File: src/rtl/cpu_pkg.sv
// Shared definitions for the 16-bit pipelined CPU.
// The decoder, hazard unit and execute stage all import this package.
package cpu_pkg;

  localparam int WIDTH_DEFAULT = 16;

  localparam logic [1:0] ALU_AND  = 2'b00;
  localparam logic [1:0] ALU_ADD  = 2'b01;
  localparam logic [1:0] ALU_SUB  = 2'b10;
  localparam logic [1:0] ALU_PASS = 2'b11;

  // Bit of the 3-bit EX control word that selects the immediate as operand 2
  localparam int ALU_SRC_BIT = 2;

endpackage

File: src/rtl/alu16.sv
// Purely combinational ALU: AND, ADD, SUB and PASS of operand b.
// Arithmetic wraps modulo 2^WIDTH; no flags are produced.
module alu16
  import cpu_pkg::*;
#(
  parameter int WIDTH = WIDTH_DEFAULT
) (
  input  logic [WIDTH-1:0] a,
  input  logic [WIDTH-1:0] b,
  input  logic [1:0]       op,
  output logic [WIDTH-1:0] y
);

  always_comb begin
    y = '0;
    case (op)
      ALU_AND:  y = a & b;
      ALU_ADD:  y = a + b;
      ALU_SUB:  y = a - b;
      ALU_PASS: y = b;
      default:  y = '0;
    endcase
  end

endmodule

File: src/rtl/exe_stage.sv
// Execute stage: operand-2 select, ALU, and the EX/MEM pipeline register
// holding the ALU result and the store data.
module exe_stage
  import cpu_pkg::*;
#(
  parameter int WIDTH = WIDTH_DEFAULT
) (
  input  logic             clk,
  input  logic             reset,
  input  logic [WIDTH-1:0] Immediate1,
  input  logic [WIDTH-1:0] A,
  input  logic [WIDTH-1:0] B,
  input  logic [2:0]       signals,
  output logic [WIDTH-1:0] AluResult,
  output logic [WIDTH-1:0] DataMemory
);

  logic [WIDTH-1:0] op2;
  logic [WIDTH-1:0] alu_y;
  logic [WIDTH-1:0] alu_result_d, alu_result_q;
  logic [WIDTH-1:0] data_memory_d, data_memory_q;

  assign op2 = signals[ALU_SRC_BIT] ? Immediate1 : B;

  alu16 #(.WIDTH(WIDTH)) u_alu (
    .a  (A),
    .b  (op2),
    .op (signals[1:0]),
    .y  (alu_y)
  );

  // Store data is always the raw register B, never the muxed operand
  always_comb begin
    alu_result_d  = alu_y;
    data_memory_d = B;
  end

  always_ff @(posedge clk) begin
    if (reset) begin
      alu_result_q  <= '0;
      data_memory_q <= '0;
    end else begin
      alu_result_q  <= alu_result_d;
      data_memory_q <= data_memory_d;
    end
  end

  assign AluResult  = alu_result_q;
  assign DataMemory = data_memory_q;

endmodule

File: config.mk
export PLATFORM = asap7
export DESIGN_NAME = exe_stage
export DESIGN_NICKNAME = d
export VERILOG_FILES = /design/src/rtl/cpu_pkg.sv /design/src/rtl/alu16.sv /design/src/rtl/exe_stage.sv
export SDC_FILE = /design/constraint.sdc
export NUM_CORES = 1
export LEC_CHECK = 0
export BUFFER_PORTS_ARGS = -buffer_cell BUFx4_ASAP7_75t_R
export CAP_MARGIN = 0
export CORE_MARGIN = 1.5
export CORE_UTILIZATION = 44
export CORNER = BC
export DETAILED_ROUTE_END_ITERATION = 16
export PLACE_DENSITY_LB_ADDON = 0.05
export SYNTH_ARGS = -nofsm -noshare
export SYNTH_HDL_FRONTEND = slang
export SYNTH_SLANG_ARGS = --single-unit
File: constraint.sdc
# times in ps, capacitances in fF
create_clock -name clk -period 595 [get_ports clk]
set_input_delay 89.25 -clock clk [delete_from_list [all_inputs] [get_ports clk]]
set_output_delay 89.25 -clock clk [all_outputs]
set_load 10 [all_outputs]
==> results of run 1 <==
==> cells by family (layout without fill, tap and decap cells) <==
logic type / count (synthesis) / count (layout) / share of synthesized area
and+or+nand+nor: 175 / 175 / 0.329
AOI/OAI and AO/OA: 114 / 114 / 0.245
buffers and inverters: 77 / 146 / 0.0949
xor gates and xnor gates: 38 / 38 / 0.120
DFF: 32 / 32 / 0.182
adders and majority gates: 10 / 10 / 0.0285
==> area by class of cell <==
class,instances,area share
timing repair buffer,86,0.145
sequential,32,0.154
tap,78,0.0376
clock buffer,7,0.0123
inverter,52,0.0376
clock inverter,1,0.00121
multi-input combinational,337,0.612
==> registers in the layout, summed over array words and instances (netlist names) <==
register and cells:
AluResult 16, DataMemory 16
==> report_power, final <==
| group | switching (mW) | total, mW | internal (mW) |
|---|---|---|---|
| combinational | 0.106 | 0.207 | 0.101 |
| sequential | 0.00221 | 0.0933 | 0.0911 |
| clock | 0.0325 | 0.0616 | 0.0291 |
| total | 0.141 | 0.362 | 0.221 |
==> cells in the mapped netlist (all sizes together) <==
library cell	instances
AND2	56
AND3	16
AND4	13
AND5	3
AO21	41
AO22	1
AO221	11
AO222	1
AO31	1
AO32	3
AO33	2
AOI21	8
BUF	25
DFFHQN	32
FA	2
INV	52
MAJ	8
NAND2	12
NAND3	7
NOR2	15
NOR3	4
OA21	18
OA211	20
OA31	1
OAI21	7
OR2	12
OR3	22
OR4	11
OR5	4
XNOR2	22
XOR2	16
==> metrics by stage <==
step	setup WS, ps	cell area, sq um	power [mW]	hold WS (ps)
2_1_floorplan	118	51.2	0.265	91.4
3_3_place_gp	78.8	59.6	0.302	110
3_5_place_dp	73.9	59.6	0.303	110
4_1_cts	123	60.4	0.362	63.5
5_1_grt	108	60.4	0.373	61.8
6_report	115	60.4	0.362	64.0
==> worst paths after layout <==
kind	startpoint	endpoint	slack, ps	cells past startpoint
worst max-delay path	signals[0]	AluResult[11]	115	16
worst min-delay path	B[4]	DataMemory[4]	64	2
==> layer usage <==
metal  vias up  track usage  share of wire
M6           0            0              0
M5           0       0.0215          0.032
M4          47       0.0228          0.094
M3         259        0.156           0.46
M7           -            0              0
M1        1688            -              -
M2        2270        0.194           0.41
==> cells in the final DEF, fill, tap and decap left out, types with 11 or more instances in the layout <==
cell	count
AND4x1_ASAP7_75t_R	13
AO21x1_ASAP7_75t_R	38
DFFHQNx1_ASAP7_75t_R	32
NAND2x1_ASAP7_75t_R	12
AO221x1_ASAP7_75t_R	11
OR2x2_ASAP7_75t_R	12
NOR2x1_ASAP7_75t_R	15
OR4x1_ASAP7_75t_R	11
XOR2x2_ASAP7_75t_R	16
AND3x1_ASAP7_75t_R	16
INVx1_ASAP7_75t_R	52
OR3x1_ASAP7_75t_R	22
BUFx4_ASAP7_75t_R	89
XNOR2x2_ASAP7_75t_R	20
OA21x2_ASAP7_75t_R	18
OA211x2_ASAP7_75t_R	20
AND2x2_ASAP7_75t_R	55
==> summary.json, run 1 <==
{
  "status": {
    "run_status": "finished, final reports clean"
  },
  "finish": {
    "areaGrowthSynthToFinish_pct": 18.1,
    "nFillCells": 621,
    "finish.utilization": 0.534,
    "drive_gt1_frac": 0.491,
    "final_cell_count_no_fill": 593,
    "finalNetCount": 569,
    "number_of_antenna_cells_inserted": 0,
    "layout.area.seq_sq_um": 9.33,
    "multiInputGateArea_sq_um": 37.0
  },
  "critical_path": {
    "cp.arrival_ps": 515,
    "timing.critical_path.buf_inv": 3,
    "timing.critical_path.to_type": "register",
    "cell_at_the_slowest_stage_of_the_critical_path": "AO221x1_ASAP7_75t_R",
    "required_time_worst_endpoint_ps": 630,
    "worst_path_dominant_cell_family": "compound AO/OA/AOI/OAI gates",
    "critical_path.max_stage_delay_ps": 54,
    "setup.worst_path.start_class": "input port",
    "crit_type": "input port to register",
    "worst-path-max-fanout": 23,
    "cp_cell_sequence": "BUFx4 > INVx1 > AND2x2 > OR2x2 > XNOR2x2 > FAx1 > FAx1 > INVx1 > OR4x1 > AND4x1 > AO221x1 > AO31x2 > AO221x1 > OA211x2 > AND5x1 > AND2x2"
  },
  "route": {
    "detail_route.vias_per_cell": 7.19,
    "dr_total_vias": 4264,
    "drt-wirelength-per-cell_um": 2.19,
    "drt.antenna.violating_nets": 0,
    "drc_errors": 0,
    "m4RoutedLength_um": 122,
    "drt-m2-wl_um": 536,
    "drt_first_pass_iters": 3,
    "route.m3.wl_um": 598,
    "wl_mm": 1.30,
    "detail_route.iter0.violations": 78
  },
  "placed_design": {
    "dpl.hpwl_mm": 1.00,
    "place.gp.congestion": 0.557,
    "port_buffer_count": 84,
    "place_inst": 585
  },
  "clocking": {
    "cts.htree.levels": 2,
    "ctsHoldBuffers": 0,
    "clockRootBuffer": "BUFx4_ASAP7_75t_R",
    "clk_pin_slew_ps": 18,
    "clkSinkCount": 32,
    "cts-resized-gates": 0,
    "tritoncts_clock_tree": "built",
    "clockBufferDepth": 2,
    "cts-buffers-inserted": 5,
    "postcts_setup_bufs": 0
  },
  "timing": {
    "report.final.hold_viol_count": 0,
    "timing.final.setup_violations": 0,
    "slew_headroom": 0.521,
    "worst_pin_slew_ps": 153,
    "max_freq_mhz": 2080,
    "min_period_ps": 480,
    "setup_total_negative_slack_ps": 0,
    "finalCritPeriodShare": 0.807,
    "unrepaired_setup_endpoints_after_global_routing": "false",
    "count_of_final_max_slew_check_failures": 0
  },
  "synth": {
    "ys_top_cells_by_area": "DFFHQNx1_ASAP7_75t_R, AND2x2_ASAP7_75t_R, AO21x1_ASAP7_75t_R, XNOR2x2_ASAP7_75t_R, XOR2x2_ASAP7_75t_R",
    "yosys_warnings": 1,
    "synth-seq-cells": 32,
    "postSynthAreaPerCell_sq_um": 0.115,
    "synth_cell_type_count": 39,
    "synth_fp_nets": 501,
    "syn_inst": 446,
    "yosys.area.top_type_share": 0.182,
    "seq_area_frac_synth": 0.182,
    "cell_accounting_for_the_most_synthesized_area": "DFFHQNx1_ASAP7_75t_R",
    "post_synth_instance_area_sq_um": 51.2
  },
  "grt": {
    "global_route_wire_length_before_repair_mm": 2.01,
    "overflow": 0,
    "via_count_of_the_first_global_routing_pass": 3819,
    "track_usage": 0.0811,
    "grt_start_max_net_pins": 34
  },
  "floorplanning": {
    "row_count": 39,
    "io-pin-count": 85,
    "dieArea_sq_um": 190,
    "core_area_sq_um": 113,
    "die_h_um": 13.8,
    "die_w_um": 13.8,
    "start_util": 0.452
  },
  "power_and_ir_drop": {
    "total_leakage_power_nw": 41.3,
    "power_density_nw_per_um2": 5980,
    "vdd_ir_drop_max_mv": 2.19
  },
  "run": {
    "timing.max_cap.violations": 0
  },
  "worst_hold_path": {
    "min-delay-path-class": "input port to register"
  }
}
(Power assumes the default switching activity.)
==> inputs of run 2 (changes only) <==
==> constraint.sdc (replaced) <==
# times in ps, capacitances in fF
create_clock -name clk -period 479 [get_ports clk]
set_input_delay 71.85 -clock clk [delete_from_list [all_inputs] [get_ports clk]]
set_output_delay 71.85 -clock clk [all_outputs]
set_load 10 [all_outputs]
==> summary.json, run 2 (synthesis results as in run 1) <==
{
  "clocking": {
    "cts-buffers-inserted": {"value": 5, "change": "unchanged"},
    "cts.htree.levels": {"value": 2, "change": "unchanged"},
    "clkSinkCount": {"value": 32, "change": "unchanged"},
    "tritoncts_clock_tree": "built",
    "clk_pin_slew": {"value": 17, "unit": "ps", "change": "about the same"},
    "cts-resized-gates": {"value": 0, "change": "unchanged"},
    "clockRootBuffer": "BUFx4_ASAP7_75t_R",
    "clockBufferDepth": {"value": 2, "change": "unchanged"},
    "ctsHoldBuffers": {"value": 0, "change": "unchanged"},
    "postcts_setup_bufs": {"value": 0, "change": "unchanged"}
  },
  "status": {
    "run_status": "finished, final reports clean"
  },
  "finish": {
    "nFillCells": {"value": 663, "change": "+6.8%"},
    "areaGrowthSynthToFinish_pct": 19.5,
    "multiInputGateArea": {"value": 37.0, "unit": "sq um", "change": "unchanged"},
    "finalNetCount": {"value": 577, "change": "+1.4%"},
    "mostFrequentLayoutCell": "BUFx4_ASAP7_75t_R",
    "layout.area.seq": {"value": 9.33, "unit": "sq um", "change": "unchanged"},
    "final_cell_mix": "BUFx4_ASAP7_75t_R, AND2x2_ASAP7_75t_R, INVx1_ASAP7_75t_R",
    "drive_gt1_frac": {"value": 0.499, "change": "+0.00778"},
    "final_design_area_no_fill": {"value": 61.1, "unit": "sq um", "change": "+1.2%"},
    "number_of_antenna_cells_inserted": {"value": 0, "change": "unchanged"}
  },
  "critical_path": {
    "cp.arrival": {"value": 450, "unit": "ps", "change": "-65 ps"},
    "required_time_worst_endpoint": {"value": 514, "unit": "ps", "change": "-116 ps"},
    "crit_type": "input port to register",
    "timing.critical_path.to_type": "register",
    "setup.worst_path.start_class": "input port",
    "launch_point_of_the_worst_path": "signals[2]",
    "worst-path-max-fanout": {"value": 29, "change": "+26%"}
  },
  "timing": {
    "setup_total_negative_slack": {"value": 0, "unit": "ps", "change": "unchanged"},
    "finalCritPeriodShare": 0.867,
    "count_of_final_max_slew_check_failures": {"value": 0, "change": "unchanged"},
    "min_period_ps": 415,
    "slew_headroom": {"value": 0.483, "change": "-0.0379"},
    "timing.final.setup_violations": {"value": 0, "change": "unchanged"},
    "worst_pin_slew": {"value": 166, "unit": "ps", "change": "+12.1 ps"},
    "unrepaired_setup_endpoints_after_global_routing": "false",
    "report.final.hold_viol_count": {"value": 0, "change": "unchanged"},
    "max_freq_mhz": 2410
  },
  "route": {
    "drt-wirelength-per-cell": {"value": 2.17, "unit": "um", "change": "-1.1%"},
    "drc_errors": {"value": 0, "change": "unchanged"},
    "detail_route.vias_per_cell": {"value": 7.23, "change": "+0.52%"},
    "drt_first_pass_iters": {"value": 4, "change": "+1"},
    "drt.antenna.violating_nets": {"value": 0, "change": "unchanged"},
    "detail_route.iter0.violations": {"value": 102, "change": "+31%"},
    "wl": {"value": 1.30, "unit": "mm", "change": "+0.23%"},
    "dr_total_vias": {"value": 4344, "change": "+1.9%"}
  },
  "power_and_ir_drop": {
    "total_leakage_power": {"value": 41.9, "unit": "nW", "change": "+1.5%"},
    "vdd_ir_drop_max": {"value": 3.23, "unit": "mV", "change": "+47%"},
    "p_total": {"value": 0.450, "unit": "mW", "change": "+24%"},
    "power_density": {"value": 7360, "unit": "nW/um^2", "change": "+23%"}
  },
  "grt": {
    "global_route_wire_length_before_repair": {"value": 2.01, "unit": "mm", "change": "+0.20%"},
    "via_count_of_the_first_global_routing_pass": {"value": 3869, "change": "+1.3%"},
    "track_usage": {"value": 0.0814, "change": "+0.000337"},
    "grt_start_max_net_pins": {"value": 33, "change": "-2.9%"},
    "overflow": {"value": 0, "change": "unchanged"}
  },
  "run": {
    "timing.max_cap.violations": {"value": 0, "change": "unchanged"}
  },
  "floorplanning": {
    "io-pin-count": {"value": 85, "change": "unchanged"},
    "row_count": {"value": 39, "change": "unchanged"},
    "dieArea": {"value": 190, "unit": "sq um", "change": "unchanged"},
    "start_util": {"value": 0.452, "change": "unchanged"},
    "core_area": {"value": 113, "unit": "sq um", "change": "unchanged"},
    "die_h": {"value": 13.8, "unit": "um", "change": "unchanged"},
    "die_w": {"value": 13.8, "unit": "um", "change": "unchanged"}
  },
  "placed_design": {
    "dpl.hpwl": {"value": 1.00, "unit": "mm", "change": "-0.15%"},
    "port_buffer_count": {"value": 84, "change": "unchanged"},
    "place.gp.congestion": {"value": 0.529, "change": "-5.0%"},
    "post_dp_cell_area": {"value": 60.3, "unit": "sq um", "change": "+1.2%"}
  },
  "worst_hold_path": {
    "min-delay-path-class": "input port to register",
    "min_from": "B[4]"
  }
}
run 2: changes by cell type in the layout (fill, tap and decap cells not counted), sizes merged:
cell / before / now
BUF: 93 / 101
run 2: final timing paths:
| kind | end | slack, ps | cells past startpoint |
|---|---|---|---|
| hold / removal | DataMemory[4] | 47 | 2 |
| setup / recovery | AluResult[11] | 64 | 15 |
run 2: layout make-up:
cell class,count,share of cell area
timing repair buffer,94,0.155
clock inverter,1,0.00119
inverter,52,0.0372
multi-input combinational,337,0.605
tap,78,0.0372
clock buffer,7,0.0122
sequential,32,0.153
run 2: routing by layer:
metal | track usage | vias up | routed length [um]
M1 | - | 1704 | -
M2 | 0.198 | 2300 | 539
M3 | 0.152 | 294 | 585
M4 | 0.0248 | 46 | 133
M5 | 0.0219 | 0 | 45
M6 | 0 | 0 | 0
M7 | 0 | - | 0
run 2: power breakdown:
group	total [mW]	switching (mW)	internal [mW]
clock network	0.0745	0.0384	0.0361
registers	0.116	0.00265	0.113
logic	0.260	0.132	0.127
total	0.450	0.173	0.277
run 2: critical path, stage by stage:
cell and delay (ps):
BUFx4_ASAP7_75t_R 17, BUFx3_ASAP7_75t_R 33, NOR3x1_ASAP7_75t_R 24, AO221x1_ASAP7_75t_R 28
XOR2x2_ASAP7_75t_R 29, FAx1_ASAP7_75t_R 19, BUFx3_ASAP7_75t_R 23, NAND3x1_ASAP7_75t_R 10
AND4x1_ASAP7_75t_R 24, AO221x1_ASAP7_75t_R 20, AO31x2_ASAP7_75t_R 20, AO221x1_ASAP7_75t_R 48
OA211x2_ASAP7_75t_R 31, AND5x1_ASAP7_75t_R 30, AND2x2_ASAP7_75t_R 15
run 2: per-stage QoR:
| step | hold slack [ps] | std cells | utilization | worst slack (ps) |
|---|---|---|---|---|
| floorplan | 74.0 | 446 | - | 19.8 |
| global placement | 92.2 | 593 | 0.533 | 19.1 |
| CTS | 46.3 | 601 | 0.540 | 63.1 |
| detailed placement | 92.2 | 593 | 0.533 | 15.2 |
| global route | 45.4 | 601 | 0.540 | 53.7 |
| finish | 47.2 | 601 | 0.540 | 63.6 |
==> inputs of run 3 (changes only) <==
--- a/config.mk
+++ b/config.mk
@@ -7,7 +7,7 @@
 export LEC_CHECK = 0
 export BUFFER_PORTS_ARGS = -buffer_cell BUFx4_ASAP7_75t_R
 export CAP_MARGIN = 0
-export CORE_MARGIN = 1.5
+export CORE_MARGIN = 0.75
 export CORE_UTILIZATION = 44
 export CORNER = BC
 export DETAILED_ROUTE_END_ITERATION = 16
==> summary.json, run 3 (synthesis results as in run 1) <==
{
  "critical_path": {
    "crit_type": "input port to register",
    "cp_cell_sequence": "BUFx4 > NAND2x1 > OA21x2 > OR2x2 > XNOR2x2 > FAx1 > FAx1 > BUFx3 > NAND3x1 > AND4x1 > AO221x1 > AO31x2 > AO221x1 > OA211x2 > AND5x1 > AND2x2",
    "launch_point_of_the_worst_path": "signals[2]",
    "worst_path_dominant_cell_family": "compound AO/OA/AOI/OAI gates",
    "timing.critical_path.buf_inv": {"value": 2, "change": "-1"},
    "cell_at_the_slowest_stage_of_the_critical_path": "AO221x1_ASAP7_75t_R",
    "worst-path-max-fanout": {"value": 12, "change": "-59%"},
    "critical_path.max_stage_delay": {"value": 51, "unit": "ps", "change": "+3 ps"},
    "timing.critical_path.to_type": "register",
    "required_time_worst_endpoint": {"value": 513, "unit": "ps", "change": "about the same"},
    "cp.arrival": {"value": 447, "unit": "ps", "change": "-4 ps"},
    "setup.worst_path.start_class": "input port"
  },
  "route": {
    "wl": {"value": 1.24, "unit": "mm", "change": "-5.2%"},
    "dr_total_vias": {"value": 4383, "change": "+0.90%"},
    "drt_first_pass_iters": {"value": 4, "change": "unchanged"},
    "detail_route.vias_per_cell": {"value": 7.31, "change": "+1.1%"},
    "drt-m2-wl": {"value": 521, "unit": "um", "change": "-3.3%"},
    "drt.antenna.violating_nets": {"value": 0, "change": "unchanged"},
    "m4RoutedLength": {"value": 110, "unit": "um", "change": "-17%"},
    "detail_route.iter0.violations": {"value": 121, "change": "+19%"},
    "drt-wirelength-per-cell": {"value": 2.06, "unit": "um", "change": "-5.1%"},
    "route.m3.wl": {"value": 562, "unit": "um", "change": "-3.9%"},
    "drc_errors": {"value": 0, "change": "unchanged"}
  },
  "timing": {
    "unrepaired_setup_endpoints_after_global_routing": "false",
    "min_period": {"value": 412, "unit": "ps", "change": "-3.10 ps"},
    "max_freq": {"value": 2430, "unit": "MHz", "change": "+0.75%"},
    "timing.final.setup_violations": {"value": 0, "change": "unchanged"},
    "count_of_final_max_slew_check_failures": {"value": 0, "change": "unchanged"},
    "worst_pin_slew": {"value": 164, "unit": "ps", "change": "-1.67 ps"},
    "finalCritPeriodShare": {"value": 0.861, "change": "-0.00648"},
    "setup_total_negative_slack": {"value": 0, "unit": "ps", "change": "unchanged"},
    "report.final.hold_viol_count": {"value": 0, "change": "unchanged"},
    "slew_headroom": {"value": 0.488, "change": "+0.00521"}
  },
  "clocking": {
    "clk_pin_slew": {"value": 18, "unit": "ps", "change": "about the same"},
    "clkSinkCount": {"value": 32, "change": "unchanged"},
    "ctsHoldBuffers": {"value": 0, "change": "unchanged"},
    "clockRootBuffer": "BUFx4_ASAP7_75t_R",
    "tritoncts_clock_tree": "built",
    "postcts_setup_bufs": {"value": 0, "change": "unchanged"},
    "cts.htree.levels": {"value": 2, "change": "unchanged"},
    "cts-resized-gates": {"value": 0, "change": "unchanged"},
    "cts-buffers-inserted": {"value": 5, "change": "unchanged"},
    "clockBufferDepth": {"value": 2, "change": "unchanged"}
  },
  "finish": {
    "finalNetCount": {"value": 576, "change": "-0.17%"},
    "layout.area.seq": {"value": 9.33, "unit": "sq um", "change": "unchanged"},
    "multiInputGateArea": {"value": 37.0, "unit": "sq um", "change": "unchanged"},
    "final_design_area_no_fill": {"value": 61.1, "unit": "sq um", "change": "about the same"},
    "drive_gt1_frac": {"value": 0.498, "change": "-0.000960"},
    "number_of_antenna_cells_inserted": {"value": 0, "change": "unchanged"},
    "nFillCells": {"value": 656, "change": "-1.1%"},
    "final_cell_mix": "BUFx4_ASAP7_75t_R, AND2x2_ASAP7_75t_R, INVx1_ASAP7_75t_R",
    "areaGrowthSynthToFinish": {"value": 19.4, "unit": "%", "change": "about the same"},
    "mostFrequentLayoutCell": "BUFx4_ASAP7_75t_R"
  },
  "power_and_ir_drop": {
    "power_density": {"value": 7380, "unit": "nW/um^2", "change": "+0.19%"},
    "total_leakage_power": {"value": 41.8, "unit": "nW", "change": "-0.21%"},
    "vdd_ir_drop_max": {"value": 3.08, "unit": "mV", "change": "-4.5%"}
  },
  "worst_hold_path": {
    "min_from": "B[4]",
    "min-delay-path-class": "input port to register",
    "min_path_cells": {"value": 2, "change": "unchanged"},
    "worst_hold_path.endpoint": "DataMemory[4]"
  },
  "grt": {
    "via_count_of_the_first_global_routing_pass": {"value": 4000, "change": "+3.4%"},
    "global_route_wire_length_before_repair": {"value": 1.92, "unit": "mm", "change": "-4.3%"},
    "grt_start_max_net_pins": {"value": 33, "change": "unchanged"},
    "overflow": {"value": 0, "change": "unchanged"},
    "track_usage": {"value": 0.0996, "change": "+0.0182"}
  },
  "floorplanning": {
    "die_w": {"value": 12.3, "unit": "um", "change": "-11%"},
    "start_util": {"value": 0.452, "change": "unchanged"},
    "io-pin-count": {"value": 85, "change": "unchanged"},
    "die_h": {"value": 12.3, "unit": "um", "change": "-11%"},
    "row_count": {"value": 39, "change": "unchanged"},
    "core_area": {"value": 113, "unit": "sq um", "change": "unchanged"},
    "dieArea": {"value": 151, "unit": "sq um", "change": "-21%"}
  },
  "placed_design": {
    "dpl.hpwl": {"value": 931, "unit": "um", "change": "-7.1%"},
    "port_buffer_count": {"value": 84, "change": "unchanged"},
    "place.gp.congestion": {"value": 0.557, "change": "+5.3%"},
    "post_dp_cell_area": {"value": 60.3, "unit": "sq um", "change": "about the same"}
  },
  "run": {
    "timing.max_cap.violations": {"value": 0, "change": "unchanged"}
  },
  "status": {
    "run_status": "finished, final reports clean"
  }
}
run 3: stage by stage:
stage	worst slack, ps	cells	utilization	hold slack (ps)	power [mW]
after floorplan	19.8	446	-	74.0	0.329
after global placement	20.8	592	0.533	92.4	0.377
after detailed placement	19.2	592	0.533	92.6	0.378
after CTS	67.9	600	0.540	46.1	0.452
after global routing	56.3	600	0.540	44.8	0.464
final	66.7	600	0.540	47.1	0.451
run 3: worst max path at each step:
stage	to	slack (ps)	cells past startpoint
after global routing	AluResult[11]	56	16
final	AluResult[11]	67	16
after global placement	AluResult[11]	21	16
after floorplan	AluResult[11]	20	19
after CTS	AluResult[11]	68	16
after detailed placement	AluResult[11]	19	16
run 3: where the power goes:
group | switching [mW] | total [mW] | internal (mW)
clock network | 0.0391 | 0.0752 | 0.0361
registers | 0.00272 | 0.116 | 0.113
logic | 0.132 | 0.260 | 0.128
run 3: per-layer routing:
metal,GRT usage,vias to the layer above,part of all wire
M1,-,1704,-
M4,0.0231,46,0.089
M5,0.0267,0,0.032
M7,0,-,0
M3,0.193,265,0.46
M2,0.241,2368,0.42
M6,0,0,0
run 3: area by class of cell:
| type | instances | area share |
|---|---|---|
| Tap cell | 78 | 0.0372 |
| Multi-Input combinational cell | 337 | 0.605 |
| Sequential cell | 32 | 0.153 |
| Timing Repair Buffer | 93 | 0.154 |
| Clock inverter | 1 | 0.00119 |
| Clock buffer | 7 | 0.0122 |
| Inverter | 52 | 0.0372 |
